===== src/rtl/iiitb_sdm_pkg.sv =====
// Shared constants for the programmable serial sequence detector family.
package iiitb_sdm_pkg;

    // Pattern the original fixed detector looked for; default reset pattern.
    localparam logic [3:0] SDM_PAT_1010 = 4'b1010;

    // Widest pattern window supported by the detector.
    localparam int SDM_PAT_W_MAX = 32;

    // Matching modes carried on the overlap input.
    localparam logic SDM_MODE_OVERLAP = 1'b1;
    localparam logic SDM_MODE_NONOVL  = 1'b0;

    typedef enum logic {
        MODE_NONOVL  = SDM_MODE_NONOVL,
        MODE_OVERLAP = SDM_MODE_OVERLAP
    } sdm_mode_e;

endpackage


===== src/rtl/iiitb_sat_cnt.sv =====
// Saturating up-counter with synchronous clear; clear wins over increment.
module iiitb_sat_cnt #(
    parameter int CNT_W = 8
) (
    input  logic             clk,
    input  logic             reset,
    input  logic             inc,
    input  logic             clr,
    output logic [CNT_W-1:0] cnt
);

    // Count up on inc, stick at all-ones, clear has priority.
    always_ff @(posedge clk or posedge reset) begin
        if (reset)
            cnt <= '0;
        else if (clr)
            cnt <= '0;
        else if (inc && (cnt != {CNT_W{1'b1}}))
            cnt <= cnt + CNT_W'(1);
    end

endmodule


===== src/rtl/iiitb_sdm_param.sv =====
// Programmable, maskable serial sequence detector with overlap control,
// saturating match counter and sticky match flag.
module iiitb_sdm_param
    import iiitb_sdm_pkg::*;
#(
    parameter int               PAT_W    = 4,
    parameter int               CNT_W    = 8,
    parameter logic [PAT_W-1:0] RST_PAT  = PAT_W'(SDM_PAT_1010),
    parameter logic [PAT_W-1:0] RST_MASK = {PAT_W{1'b1}}
) (
    input  logic             clk,
    input  logic             reset,
    input  logic             din,
    input  logic             din_vld,
    input  logic             pat_ld,
    input  logic [PAT_W-1:0] pat_in,
    input  logic [PAT_W-1:0] mask_in,
    input  logic             overlap,
    input  logic             clr_cnt,
    output logic             y,
    output logic [CNT_W-1:0] match_cnt,
    output logic             sticky,
    output logic             busy
);

    localparam int FILL_W = $clog2(PAT_W + 1);
    localparam logic [FILL_W-1:0] FILL_FULL = FILL_W'(PAT_W);

    logic [PAT_W-1:0]  history;
    logic [PAT_W-1:0]  pattern;
    logic [PAT_W-1:0]  mask;
    logic [FILL_W-1:0] fill;

    logic [PAT_W-1:0]  history_next;
    logic [FILL_W-1:0] fill_inc;
    logic              sample;
    logic              hit;
    sdm_mode_e         mode;

    // A load cycle swallows any valid bit presented with it.
    assign sample = din_vld && !pat_ld;
    assign mode   = sdm_mode_e'(overlap);

    // Next-state window and match decision, evaluated on post-shift values.
    always_comb begin
        history_next = history;
        fill_inc     = fill;
        hit          = 1'b0;
        if (sample) begin
            history_next = {history[PAT_W-2:0], din};
            fill_inc     = (fill == FILL_FULL) ? fill : fill + FILL_W'(1);
            hit          = (fill_inc == FILL_FULL) &&
                           (((history_next ^ pattern) & mask) == '0);
        end
    end

    // Window state: pattern/mask load, shift history, track fill level.
    always_ff @(posedge clk or posedge reset) begin
        if (reset) begin
            history <= '0;
            fill    <= '0;
            pattern <= RST_PAT;
            mask    <= RST_MASK;
        end else if (pat_ld) begin
            pattern <= pat_in;
            mask    <= mask_in;
            fill    <= '0;
        end else if (sample) begin
            history <= history_next;
            // Non-overlapping mode keeps history but demands a fresh window.
            if (hit && (mode == MODE_NONOVL))
                fill <= '0;
            else
                fill <= fill_inc;
        end
    end

    // Registered match pulse and sticky flag; clr_cnt beats a new match.
    always_ff @(posedge clk or posedge reset) begin
        if (reset) begin
            y      <= 1'b0;
            sticky <= 1'b0;
        end else begin
            y <= hit;
            if (clr_cnt)
                sticky <= 1'b0;
            else if (hit)
                sticky <= 1'b1;
        end
    end

    iiitb_sat_cnt #(.CNT_W(CNT_W)) u_cnt (
        .clk   (clk),
        .reset (reset),
        .inc   (hit),
        .clr   (clr_cnt),
        .cnt   (match_cnt)
    );

    assign busy = (fill != FILL_FULL);

endmodule


===== config.mk =====
export PLATFORM = asap7
export DESIGN_NAME = iiitb_sdm_param
export DESIGN_NICKNAME = d
export VERILOG_FILES = /design/src/rtl/iiitb_sdm_pkg.sv /design/src/rtl/iiitb_sat_cnt.sv /design/src/rtl/iiitb_sdm_param.sv
export SDC_FILE = /design/constraint.sdc
export NUM_CORES = 1
export LEC_CHECK = 0
export CORE_UTILIZATION = 55
export CORNER = BC
export CTS_CLUSTER_SIZE = 16
export DETAILED_ROUTE_END_ITERATION = 6
export DONT_BUFFER_PORTS = 1
export GPL_ROUTABILITY_DRIVEN = 0
export GPL_TIMING_DRIVEN = 0
export PLACE_DENSITY_LB_ADDON = 0.2
export SLEW_MARGIN = 20
export SYNTH_ARGS = -nofsm -noshare
export SYNTH_HDL_FRONTEND = slang
export SYNTH_SLANG_ARGS = --single-unit

===== constraint.sdc =====
# times in ps, capacitances in fF
create_clock -name clk -period 170 [get_ports clk]
set_input_delay 17 -clock clk [delete_from_list [all_inputs] [get_ports clk]]
set_output_delay 17 -clock clk [all_outputs]
set_load 2 [all_outputs]

; ---- Yosys cells after proc, flatten, opt, wreduce, memory -nomap -nowiden
; Index checks and enable logic that the tools add are counted.
[word_totals]
ff_bits = 24
in_bits = 15
output_inout_bits = 11
word_cells = 36
[op_classes]
n_addsub = 2
eq_ne = 4
mux = 9
n_bitwise = 4
n_reduce_logical = 10
[ops]
columns = op, n
row1 = $mux 8, 2
row2 = $mux 3, 4
row3 = $add 8x1->8 const B, 1
row4 = $ne 8x8->1 const B, 1
row5 = $eq 3x3->1 const B, 2
row6 = $reduce_bool 2->1, 3
row7 = $and 4x4->4, 1
row8 = $logic_and 1x1->1, 4
row9 = $logic_not 4->1, 1
row10 = $xor 4x4->4, 1
row11 = $add 3x1->3 const B, 1
row12 = $mux 1, 3
row13 = $ne 3x3->1 const B, 1
row14 = $not 1->1, 2
row15 = $reduce_and 2->1, 1
row16 = $logic_not 1->1, 1

; ---- Depth between registers and ports, before layout
; Gate-level depths: netlist of the first run.
[logic_depth]
depth_word = 9
ltp_mapped = 6
depth_no_buf = 5

; ---- Hierarchy
; Synthesis of the first run repeated with hierarchy kept, for this count alone.
[hier_totals]
cells_unflattened = 122
area_unflattened_um2 = 18.210
[by_module_without_submodules]
columns = mod, instances, cells_each, area_each_um2, seq_area_each_um2
row1 = iiitb_sdm_param, 1, 76, 11.956, 6.065
row2 = iiitb_sat_cnt, 1, 46, 6.255, 3.033

; ---- Worst setup path before layout of the first run
; No wires, ideal clock.
[synth_path]
kind = reg2reg
from = reg u_cnt.cnt[3]
to = reg u_cnt.cnt[2]
arrival_time_ps = 170.8
setup_slack_ps = -15.5
stages_incl_launch_ff = 6
path_buffers = 0
path_cell_list = DFFASRHQNx1 OR5x1 OR4x1 AND3x2 NAND3x2 AND3x2
[synth_between]
elab_chain_cells = 3
[synth_lines]
columns = item, line
row1 = start: declaration, iiitb_sat_cnt.sv:9  ; output logic [CNT_W-1:0] cnt
row2 = start signal: assignment, iiitb_sat_cnt.sv:19  ; cnt <= cnt + CNT_W'(1);
row3 = $ne 8x8->1, iiitb_sat_cnt.sv:18  ; else if (inc && (cnt != {CNT_W{1'b1}}))
row4 = $logic_and 1x1->1, iiitb_sat_cnt.sv:18
row5 = $reduce_bool 2->1 (no source line), -
; Every way passes these cells.
; A chain may end at the register's enable or synchronous reset.

; ---- Worst setup path after layout of the first run
[layout_path]
from = reg u_cnt.cnt[3]
to = reg u_cnt.cnt[0]
; Same word-level chain as after synthesis.

==> results, run 1 <==
- The run finished, with violations left.
- The final reports fail on negative setup slack.
- After detailed routing, the average wire length per cell comes to 1.40 um.
- After clock tree synthesis, the clock-pin slew on the worst setup and hold paths is 30 ps.
- Measured against its own limit, the worst slew margin works out to 0.502.
- The global-route usage over all layers is 0.0691.
- The final routed DRC violation total is 0.
- The worst register-to-register path ends at u_cnt.cnt[0]$_DFFE_PP0P_.
- At the pin with the least slew margin, the transition time is 159 ps.
- Measured along the x axis, the die boundary spans 7.82 um.
- The netlist area before placement is 18.6 um2.
- The wire length of the first global-routing pass is 535 um.
- In the routed layout, each cell is associated on average with a via count of 5.70.
- The max-capacitance violation count is 0.
- Summed over all nets, wire length on M4 after detailed routing comes to 28 um.
- The number of different library cells used by synthesis comes to 32.
- In the final layout, the share of cells above drive strength 1 is 0.364.
- The average instance in the mapped netlist occupies 0.148 um2.
- 26 I/O pins were placed.
- The die covers 61.2 um2.
- Dividing total power by cell area gives a power density of 16100 nW/um2.
- The count of fill cells added during filler insertion is 163.
- STA puts the critical path data arrival time at 213 ps.
- For this block, wires on M2 add up to 107 um.
- The vias after detailed routing is 1306.
- The yosys synthesis warning count is 1.
- The final period utilization is 1.10.
- Summing all multi-input logic gate instances after layout gives 8.14 um2.
- Setup repair after global routing could not meet its margin everywhere.
- Setup violations remaining at the end of the flow were counted as 10.
- For this run, the detailed router's first-pass iteration total came to 2.
- Port buffering added 0 buffers.
- In this run the number of H-tree levels came out at 1.
- The data required time at the worst endpoint is 196 ps.
- 0 antenna diodes ended up in the layout.
- Setup slack on the critical path of the routed design comes to -17.3 ps.
- The area of the core is 32.8 um2.
- The slack of the worst reg-to-reg path is -17 ps.
- Hold is met by 1.55 ps.
- TritonCTS built the clock tree.
- In this run the deepest clock path goes through 2 buffers.
- The via count of the first global-routing pass is 1315.
- In the final design database the tool counted 203 nets.
- After layout, the minimum clock period comes to 187 ps.
- Timing would allow up to 5.34 GHz.
- Entering global routing, the biggest net connects 25 pins.
- The startpoint of the most critical register-to-register path is u_cnt.cnt[3]$_DFFE_PP0P_.
- The sum of overflow across all layers after global routing is 0.
- Synthesis produced a netlist whose cell count is 126.
- Leaving out fill and tap cells, the most frequent cell in the layout is BUFx2_ASAP7_75t_R.
- Clock tree synthesis selected as its root buffer the cell BUFx2_ASAP7_75t_R.
- The count of nets left with antenna violations once routing finished came out at 0.
- Overall power consumption after layout is estimated at 387 uW.
- The combined flip-flop and latch cell area is 9.10 um2.
- The number of CTS-inserted buffers is 3.
- Before CTS, the worst setup slack after placement is -25.2 ps.
- The final hold violation count came to 0.
- The worst setup path is launched from a flip-flop.
- The relative area change from synthesis to final layout is 28.8%.
- Once detailed placement completed, the half-perimeter wirelength came to 235 um.
- The detailed-routed wire length on M3 is 173 um.
- The cell area after layout is 24.0 um2.
- The tightest min-delay check is of the input port to asynchronous set/reset pin type.
- The final core utilization is 0.733.
- The peak supply drop is 0.0108 V.
- The clock net in this run drives a total of 24 sinks.
- The worst register-to-register path has a depth of 6.
- The initial cell density of the core is 0.569.
- The total count of max-transition violations in the final report came to 0.
- After synthesis the netlist holds a flip-flop and latch count of 24.
- The category of the worst setup path capture point is a flip-flop.
- In the layout the commonest cells are BUFx2_ASAP7_75t_R (27), DFFASRHQNx1_ASAP7_75t_R (24), TIEHIx1_ASAP7_75t_R (24).
- The first routing iteration left 6 violations.
- Once placement finished, the instance area stood at 20.9 um2.
- The initialized floorplan defines 21 standard-cell rows.
- Wires add up to 321 um.
- The leakage component of the power is 0.0123 uW.
- For this run, the register share of the synthesized area comes to 0.488.
- The die span in y is 7.82 um.
- The clock latency of the later-clocked register in the worst-skew pair is 36 ps.
- Across the routed clock network, the largest skew measured is 3.13 ps.
- In this run the worst path has a maximum fanout of 4.
- The worst setup path is of the flip-flop to flip-flop kind.
power by group:
group / internal (uW) / switching [uW] / leakage (uW) / total [uW]
Combinational: 53.7 / 43.7 / 0.00938 / 97.4
Clock: 50.7 / 64.4 / 0.000283 / 115
Sequential: 164 / 10.9 / 0.00266 / 175
Total: 268 / 119 / 0.0123 / 387
worst max-delay path by stage:
stage,from,endpoint,depth (start not counted)
6_report,u_cnt.cnt[3]$_DFFE_PP0P_,u_cnt.cnt[0]$_DFFE_PP0P_,6
5_1_grt,fill[1]$_DFFE_PP0P_,u_cnt.cnt[5]$_DFFE_PP0P_,6
4_1_cts,u_cnt.cnt[0]$_DFFE_PP0P_,u_cnt.cnt[0]$_DFFE_PP0P_,6
3_5_place_dp,u_cnt.cnt[3]$_DFFE_PP0P_,u_cnt.cnt[2]$_DFFE_PP0P_,5
3_3_place_gp,u_cnt.cnt[3]$_DFFE_PP0P_,u_cnt.cnt[2]$_DFFE_PP0P_,5
2_1_floorplan,u_cnt.cnt[3]$_DFFE_PP0P_,u_cnt.cnt[2]$_DFFE_PP0P_,5
metrics by stage:
stage / TNS [ps] / std cells
global route: -145 / 229
floorplan: -63.0 / 149
finish: -101 / 229
detailed placement: -136 / 191
global placement: -114 / 191
CTS: -82.4 / 229
worst max-delay path, stage by stage (launching register included):
cell                     delay [ps]
DFFASRHQNx1_ASAP7_75t_R          47
OR5x1_ASAP7_75t_R                38
OR4x1_ASAP7_75t_R                32
BUFx3_ASAP7_75t_R                17
AND3x1_ASAP7_75t_R               14
NAND2x1_ASAP7_75t_R              10
AND3x1_ASAP7_75t_R               18
layer usage:
metal / global-route usage / vias to the layer above / part of all wire
M6: 0 / 0 / 0
M4: 0.0250 / 19 / 0.087
M2: 0.128 / 708 / 0.33
M3: 0.161 / 61 / 0.54
M7: 0 / - / 0
M5: 0.0209 / 0 / 0.034
M1: - / 518 / -
Yosys cell counts:
master                   number  area, um2
AND2x2_ASAP7_75t_R            1     0.0875
AND3x1_ASAP7_75t_R            9      0.787
AND3x2_ASAP7_75t_R            2      0.204
AND4x1_ASAP7_75t_R            4      0.408
AND5x1_ASAP7_75t_R            1      0.117
AO21x1_ASAP7_75t_R            8      0.700
AO21x2_ASAP7_75t_R            1      0.102
AO32x1_ASAP7_75t_R            1      0.117
AOI21x1_ASAP7_75t_R           4      0.467
AOI221x1_ASAP7_75t_R          1      0.204
BUFx2_ASAP7_75t_R             4      0.292
BUFx3_ASAP7_75t_R             1     0.0875
BUFx6f_ASAP7_75t_R            1      0.146
DFFASRHQNx1_ASAP7_75t_R      24       9.10
INVx1_ASAP7_75t_R            18      0.787
INVx2_ASAP7_75t_R             1     0.0583
NAND2x1_ASAP7_75t_R          14       1.22
NAND3x2_ASAP7_75t_R           1      0.292
NOR2x1_ASAP7_75t_R            2      0.175
OA211x2_ASAP7_75t_R           1      0.117
OA21x2_ASAP7_75t_R            9      0.919
OA221x2_ASAP7_75t_R           1      0.233
OAI22x1_ASAP7_75t_R           2      0.292
OR2x4_ASAP7_75t_R             1      0.117
OR3x1_ASAP7_75t_R             5      0.437
OR3x2_ASAP7_75t_R             1      0.102
OR4x1_ASAP7_75t_R             1      0.102
OR5x1_ASAP7_75t_R             1      0.117
TIEHIx1_ASAP7_75t_R           1     0.0437
XNOR2x2_ASAP7_75t_R           3      0.481
XOR2x1_ASAP7_75t_R            1      0.175
XOR2x2_ASAP7_75t_R            1      0.160
final cells by class:
type | instances | area share
inverter | 19 | 0.0358
buffer | 6 | 0.0225
timing repair buffer | 34 | 0.113
clock buffer | 4 | 0.0164
tap | 42 | 0.0510
multi-input combinational | 76 | 0.339
tie | 24 | 0.0437
sequential | 24 | 0.379
flip-flops by register name, indices dropped and copies added, names as in the netlist:
register / count
sticky: 1
mask: 4
history: 3
y: 1
pattern: 4
fill: 3
u_cnt.cnt: 8
timing repair:
action,in CTS,in global routing
hold buffers,21,0
pin swaps,5,5
setup buffers,13,1
cloned,0,0
endpoints found under the setup margin,11,11
hold endpoints to repair,12,0
gates resized for setup,1,1
cell families after synthesis:
family | synth area share
AO/OA/AOI/OAI | 0.169
AND/OR/NAND/NOR | 0.224
XOR/XNOR | 0.0438
flip-flops | 0.488
buffers and inverters | 0.0735
other | 0.00235
Power figures use the tool's default switching activity.
==> inputs of run 2 (changes only) <==
Settings changed: CORE_MARGIN from default to 2.5.
==> run 2 against run 1 <==
  * The flow still finishes with violations (negative setup slack)
  * Sequential share of layout area increased by 0.092 points
  * Register-to-register slack about the same
  * Maximum frequency decreased by 0.68%
  * Worst hold slack improved by 0.064 ps
  * First-iteration DRC count increased to 2.8 times the previous value
  * Power decreased by 7.5%
  * Sequential power about the same
  * Sequential cell count unchanged
  * Non-clock buffer count unchanged
  * Combinational power about the same
  * Global-route usage decreased by 2.8 points
  * Critical path type unchanged
  * Highest routed layer unchanged
==> results, run 2 (synthesis gave the netlist of run 1 again) <==
- The final period utilization is 1.11.
- The leakage component of the power is 0.0124 uW.
- Final hold analysis gives a worst-case slack of 1.62 ps.
- In the detailed route, the total length drawn on M3 is 194 um.
- The endpoint with the worst hold slack is u_cnt.cnt[7]$_DFFE_PP0P_.
- The power density normalized to cell area is 14900 nW/um2.
- The share of total power dissipated in the clock network is 0.233.
- The overall die area is 117 um2.
- Of the total power, the share spent switching nets is 0.324.
- The type of element launching the critical path is a flip-flop.
- The share of cells above drive strength 1 is 0.366.
- The cell row count is 20.
- Using the TritonRoute via totals, the vias-per-cell ratio works out to 6.11.
- The global-route usage over all layers is 0.0411.
- The type of the worst setup path is flip-flop to flip-flop.
- From left edge to right edge, the die measures 10.8 um.
- The final hold violation count is 0.
- The count of antenna-violating nets left after detailed routing is 0.
- In this run the count of I/O pins placed on the die edge is 26.
- The largest registers in the layout are u_cnt.cnt: 8 flops, mask: 4 flops, pattern: 4 flops.
- The final period demand of the worst path is 189 ps.
- The detailed router put a total of 127 um of wire on M2.
- CTS built an H-tree with a depth of 1.
- Adding up every negative setup slack in the final design gives -95.3 ps.
- The total count of max-transition violations in the final report is 0.
- Setup repair after global routing could not meet its margin everywhere.
- The data arrival time of the worst path is 213 ps.
- In this run the worst path has a maximum fanout of 4.
- Compared with the post-synthesis result, the final layout area differs by 28.5%.
- The initial cell density of the core is 0.598.
- The data required time at the worst endpoint is 195 ps.
- The die is 10.8 um tall.
- The classification of the worst-slack hold path is input port to flip-flop.
- The hold-critical path depth is 3.
- The flow ran to the end, but the final reports show violations.
- The final routed DRC violation total is 0.
- The first global-routing pass estimated 607 um of wire.
- The later pin in the worst-skew pair is clocked with a latency of 35 ps.
- The TritonCTS clock tree is built.
- Clock-pin slew was measured on the worst setup and hold paths at 26 ps.
- The count of fill cells added during filler insertion is 163.
- The via count of the first global-routing pass was 1297.
- The repair_antennas step left the layout with diodes totalling 0.
- Across all register-to-register paths, the minimum setup slack is -19 ps.
- The clock arrives with 3.08 ps of skew.
- The peak clock frequency supported by timing is 5.30 GHz.
- Entering global routing, the biggest net connects 25 pins.
- The internal power of the cells totals 242 uW.
- The reg-to-reg critical path endpoint is u_cnt.cnt[0]$_DFFE_PP0P_.
- The peak supply drop is 0.00844 V.
- The vias after detailed routing is 1381.
- The multi-input gate area in the final layout is 8.30 um2.
- The number of CTS-inserted buffers is 3.
- The total number of clock tree sinks is 24.
- The share of total power dissipated in sequential elements is 0.487.
- The depth of the worst register-to-register path is 6.
- The analysis attributes to net switching a power of 116 uW.
- Summing all flip-flop and latch instances after layout gives 9.10 um2.
- The top register by number of flip-flops is u_cnt.cnt.
- The sum of overflow across all layers after global routing is 0.
- For this run, the post-layout net count is 203.
- The transition at the pin with the smallest max-transition slack is 160 ps.
- During placement, the flow inserted port buffers numbering 0.
- The detailed-route wire length per cell is 1.76 um.
- Leaving out fill and tap cells, the most frequent cell in the layout is BUFx2_ASAP7_75t_R.
- The worst path setup slack after routing is -18.6 ps.
- Across the run, the number of max-cap violations was 0.
- The routed design has 398 um of wire.
- In the layout the commonest cells are BUFx2_ASAP7_75t_R (26), DFFASRHQNx1_ASAP7_75t_R (24), TIEHIx1_ASAP7_75t_R (24).
- The total iterations of the first detailed-routing run is 2.
- The startpoint of the most critical register-to-register path is u_cnt.cnt[0]$_DFFE_PP0P_.
- The number of design-rule violations left by the first detailed-router iteration is 17.
- The final reports fail on negative setup slack.
- The count of endpoints failing setup in the final report is 9.
- The register with the most flip-flops in the layout has 8 of them.
- The area of the core is 31.2 um2.
- The routed design uses 51 um of M4 wire.
- In this run the tightest slew margin relative to its limit is 0.501.
- No sink is reached through more buffers than the 2 on the longest clock path.
- The tree is rooted in a BUFx2_ASAP7_75t_R.
- The wire-length estimate of the detail-placed layout is 286 um.
- The worst hold path startpoint is clr_cnt.
- STA classifies the critical path endpoint as a flip-flop.
- The relative contribution of combinational cells to total power is 0.281.
run 2: cell types whose count changed in the layout (fill, tap and decap cells not counted), sizes merged:
cell and change:
BUF -1
run 2: per-stage QoR:
stage          worst slack [ps]  total power (uW)  std cells  instance area (um2)   util
6_report                  -18.6               358        226                 24.0  0.768
5_1_grt                   -22.2               370        226                 24.0  0.768
4_1_cts                   -19.0               353        223                 23.8  0.761
3_5_place_dp              -25.5               251        189                 20.8  0.667
3_3_place_gp              -22.9               250        189                 20.8  0.667
2_1_floorplan             -15.5               245        149                 19.7      -
run 2: power by group through the flow:
stage          clock network (uW)  registers, uW  logic [uW]
3_3_place_gp                    0            182        68.5
6_report                     83.3            174         100
3_5_place_dp                    0            182        69.2
5_1_grt                      90.2            175         104
4_1_cts                      84.9            175        93.7
2_1_floorplan                   0            181        64.5
run 2: worst max-delay path by stage:
stage,start,to,slack (ps)
6_report,u_cnt.cnt[0]$_DFFE_PP0P_,u_cnt.cnt[0]$_DFFE_PP0P_,-19
5_1_grt,u_cnt.cnt[3]$_DFFE_PP0P_,u_cnt.cnt[0]$_DFFE_PP0P_,-22
4_1_cts,u_cnt.cnt[1]$_DFFE_PP0P_,u_cnt.cnt[0]$_DFFE_PP0P_,-19
3_5_place_dp,u_cnt.cnt[3]$_DFFE_PP0P_,u_cnt.cnt[2]$_DFFE_PP0P_,-26
3_3_place_gp,u_cnt.cnt[3]$_DFFE_PP0P_,u_cnt.cnt[2]$_DFFE_PP0P_,-23
2_1_floorplan,u_cnt.cnt[3]$_DFFE_PP0P_,u_cnt.cnt[2]$_DFFE_PP0P_,-16
run 2: what timing repair did:
item,in CTS,in global routing
gates cloned,0,0
setup buffers,11,4
hold buffers,20,0
gates resized for setup,6,1
pin swaps,8,3
endpoints found under the setup margin,11,11
endpoints found under the hold margin,12,0
run 2: routing by layer:
metal,part of all wire,vias up,track usage
M7,0,-,0
M6,0,0,0
M5,0.060,0,0.0162
M4,0.13,16,0.0209
M3,0.49,94,0.0821
M2,0.32,755,0.0812
M1,-,516,-
run 2: final cells by class:
type	instances	share of cell area
Inverter	19	0.0359
Clock buffer	3	0.00912
Timing Repair Buffer	35	0.118
Sequential cell	24	0.380
Multi-Input combinational cell	76	0.346
Tap cell	40	0.0487
Buffer	5	0.0189
Tie cell	24	0.0438
run 2: worst max-delay path, cell delays in order (launching register included):
cell and delay, ps:
DFFASRHQNx1_ASAP7_75t_R 46, OR5x1_ASAP7_75t_R 38, OR4x1_ASAP7_75t_R 34, BUFx3_ASAP7_75t_R 18
AND3x1_ASAP7_75t_R 14, NAND2x1_ASAP7_75t_R 9, AND3x1_ASAP7_75t_R 18
==> inputs of run 3 (changes only) <==
==> constraint.sdc (replaced) <==
# times in ps, capacitances in fF
create_clock -name clk -period 170 [get_ports clk]
set_input_delay 17 -clock clk [delete_from_list [all_inputs] [get_ports clk]]
set_output_delay 17 -clock clk [all_outputs]
set_load 10 [all_outputs]
==> run 3 against run 2 <==
  * The flow still finishes with violations (negative setup slack)
  * Design area is 0.67% lower
  * First-iteration DRC count down 41%
  * Cell count down 0.44%
  * Maximum frequency fell by 2.2%
  * Largest power group unchanged
  * Core utilization is 0.51 points lower
  * Largest cell class unchanged
==> results, run 3 (synthesis gave the netlist of run 1 again) <==
- The flow ran to the end, but the final reports show violations.
- The checks that failed: negative setup slack.
- Detailed routing placed a total of 59 um of wire on M4.
- No sink is reached through more buffers than the 2 on the longest clock path.
- For the final database, setup skew stands at 2.59 ps.
- The clock latency of the later-clocked register in the worst-skew pair is 35 ps.
- The worst path setup slack after routing is -22.9 ps.
- Data on the critical path arrives at its endpoint at 218 ps.
- The worst setup path is captured at a flip-flop.
- Of the total power, registers draw 0.492.
- The number of antenna diodes in the final layout is 0.
- Of the available clock period, the critical path in the final layout requires 1.13.
- The library cells used most frequently in the layout, excluding fill and tap cells, are BUFx2_ASAP7_75t_R (26), DFFASRHQNx1_ASAP7_75t_R (24), TIEHIx1_ASAP7_75t_R (24).
- The clock network fraction of design power is 0.236.
- Detailed routing placed a total of 192 um of wire on M3.
- The post-placement setup slack is -38.8 ps.
- The wire length of the first global-routing pass is 628 um.
- The setup path with the least slack is of type flip-flop to flip-flop.
- The wire length after detailed routing is 407 um.
- The die covers 117 um2.
- The count of endpoints failing setup in the final report is 11.
- The total overflow left after global routing is 0.
- The total count of max-transition violations in the final report is 0.
- The tool flagged a number of max-cap violations equal to 0.
- The net count of the finished layout is 202.
- The detailed-route wire length per cell is 1.81 um.
- The area of the core is 31.2 um2.
- The worst register-to-register path has a depth of 6.
- For this design the static power due to leakage is 0.0123 uW.
- Measured against its own limit, the worst slew margin works out to 0.492.
- STA classifies the critical path startpoint as a flip-flop.
- The area growth from synthesis to layout is 27.7%.
- Counting flops per register, the top entry is u_cnt.cnt.
- The final hold violation count came to 0.
- The number of design-rule violations left by the first detailed-router iteration is 10.
- After filler insertion, the fill cell instance count of the layout stands at 161.
- IR analysis of the VDD net gives a maximum drop of 0.00871 V.
- TritonCTS built the clock tree.
- The pin count of the biggest net entering global routing is 25.
- The horizontal extent of the die is 10.8 um.
- The total iterations of the first detailed-routing run is 2.
- Setup repair after global routing could not meet its margin everywhere.
- In the final routing, the length of wire on M2 measures 127 um.
- The cell-internal power is 239 uW.
- The highest signal layer in the routed design is M5.
- The endpoint with the worst hold slack is sticky$_DFFE_PP0P_.
- The die span in y is 10.8 um.
- In this run the critical register-to-register path is captured at u_cnt.cnt[0]$_DFFE_PP0P_.
- Derived from the worst setup path, the maximum achievable clock frequency is 5.18 GHz.
- The transition at the pin with the smallest max-transition slack is 163 ps.
- The root buffer cell chosen for the clock tree is BUFx2_ASAP7_75t_R.
- In the final layout, the registers with the most flip-flops are u_cnt.cnt: 8 flops, mask: 4 flops, pattern: 4 flops.
- The number of ports placed on the die boundary is 26.
- The power density normalized to cell area is 15000 nW/um2.
- The count of buffers added on input and output ports is 0.
- The routed layout has 1376 vias.
- In this run the remaining antenna-violating nets after routing total 0.
- The initial cell density of the core is 0.598.
- The most common cell after layout, fill and taps aside is BUFx2_ASAP7_75t_R.
- The total number of clock tree sinks is 24.
- Buffers inserted during clock tree synthesis total 3.
- For this run, the total global-route usage over all layers was measured as 0.0422.
- The register with the most flip-flops in the layout has 8 of them.
- The share of total power dissipated in combinational logic is 0.272.
- STA puts the critical path data required time at 195 ps.
- In this run the number of H-tree levels came out at 1.
- Along the worst hold path, the cell count comes to 3.
- The startpoint identified for the worst hold timing path is clr_cnt.
- For this run, the share of the core covered by cells in the final layout is 0.763.
- The maximum net fanout on the critical path is 4.
- The classification of the worst-slack hold path is input port to flip-flop.
- The detailed placer's ending HPWL is 290 um.
- The slack of the worst reg-to-reg path is -23 ps.
- The startpoint of the most critical register-to-register path is u_cnt.cnt[4]$_DFFE_PP0P_.
- The number of vias per cell after detailed routing is 6.12.
- The cell row count is 20.
- The share of cells above drive strength 1 is 0.357.
- The via count of the first global-routing pass was 1319.
- The worst path in the final design needs a cycle of 193 ps, including I/O delays and setup.
- The clock input transition at the sequential cells of the worst setup and hold paths is 28 ps.
- The final routed DRC violation total is 0.
- The proportion of total power due to net switching is 0.330.
- The switching component of the power is 118 uW.
## run 3: cell count changes in the layout (fill, tap and decap cells not counted)
cell | previous run | this run
INVx2_ASAP7_75t_R | 2 | 1
INVx1_ASAP7_75t_R | 17 | 18
BUFx6f_ASAP7_75t_R | 2 | 1
## run 3: area by class of cell
cell class / count / area, um2 / share of cell area
buffer: 5 / 0.452 / 0.0190
clock buffer: 3 / 0.219 / 0.00919
inverter: 19 / 0.846 / 0.0355
multi-input combinational: 76 / 8.30 / 0.348
sequential: 24 / 9.10 / 0.382
tap: 40 / 1.17 / 0.0490
tie: 24 / 1.05 / 0.0441
timing repair buffer: 34 / 2.68 / 0.113
## run 3: power by group through the flow
stage	Sequential (uW)	Clock (uW)	Combinational [uW]
after floorplan	181	0	66.0
final	176	84.3	97.2
after global placement	182	0	70.0
after global routing	177	92.8	101
after detailed placement	182	0	71.3
after CTS	176	85.7	92.3
## run 3: worst max path at each step
stage	to	from	cells past startpoint	slack, ps
after floorplan	u_cnt.cnt[5]$_DFFE_PP0P_	fill[0]$_DFFE_PP0P_	6	-28
after global placement	u_cnt.cnt[2]$_DFFE_PP0P_	fill[0]$_DFFE_PP0P_	6	-36
after CTS	u_cnt.cnt[2]$_DFFE_PP0P_	u_cnt.cnt[3]$_DFFE_PP0P_	5	-22
after detailed placement	u_cnt.cnt[2]$_DFFE_PP0P_	fill[0]$_DFFE_PP0P_	6	-39
final	u_cnt.cnt[0]$_DFFE_PP0P_	u_cnt.cnt[4]$_DFFE_PP0P_	6	-23
after global routing	u_cnt.cnt[2]$_DFFE_PP0P_	fill[1]$_DFFE_PP0P_	6	-27
## run 3: timing repair
action                                  CTS  global route
cloned                                    0             0
pin swaps                                 8             4
setup buffers                             9             5
hold endpoints to repair                 12             0
endpoints found under the setup margin   11            11
resized for setup                         2             0
hold buffers                             20             0
## run 3: worst max-delay path, stage by stage, from the launching register on
cell and delay [ps]:
DFFASRHQNx1_ASAP7_75t_R 48, OR5x1_ASAP7_75t_R 38, OR4x1_ASAP7_75t_R 34, BUFx3_ASAP7_75t_R 19
AND3x1_ASAP7_75t_R 15, NAND2x1_ASAP7_75t_R 9, AND3x1_ASAP7_75t_R 18
## run 3: metal layers
| metal | track usage | vias to the layer above |
|---|---|---|
| M6 | 0 | 0 |
| M4 | 0.0216 | 16 |
| M7 | 0 | - |
| M5 | 0.0209 | 0 |
| M2 | 0.0836 | 736 |
| M1 | - | 514 |
| M3 | 0.0810 | 110 |
## run 3: through the flow
stage	power, uW	std cells	setup TNS, ps	hold WS (ps)	area [um2]
global placement	252	189	-282	21.6	20.8
detailed placement	254	189	-316	21.7	20.8
CTS	354	220	-151	0.862	23.4
global route	371	225	-211	0.431	23.8
floorplan	247	149	-196	21.4	19.7
finish	358	225	-158	0.889	23.8
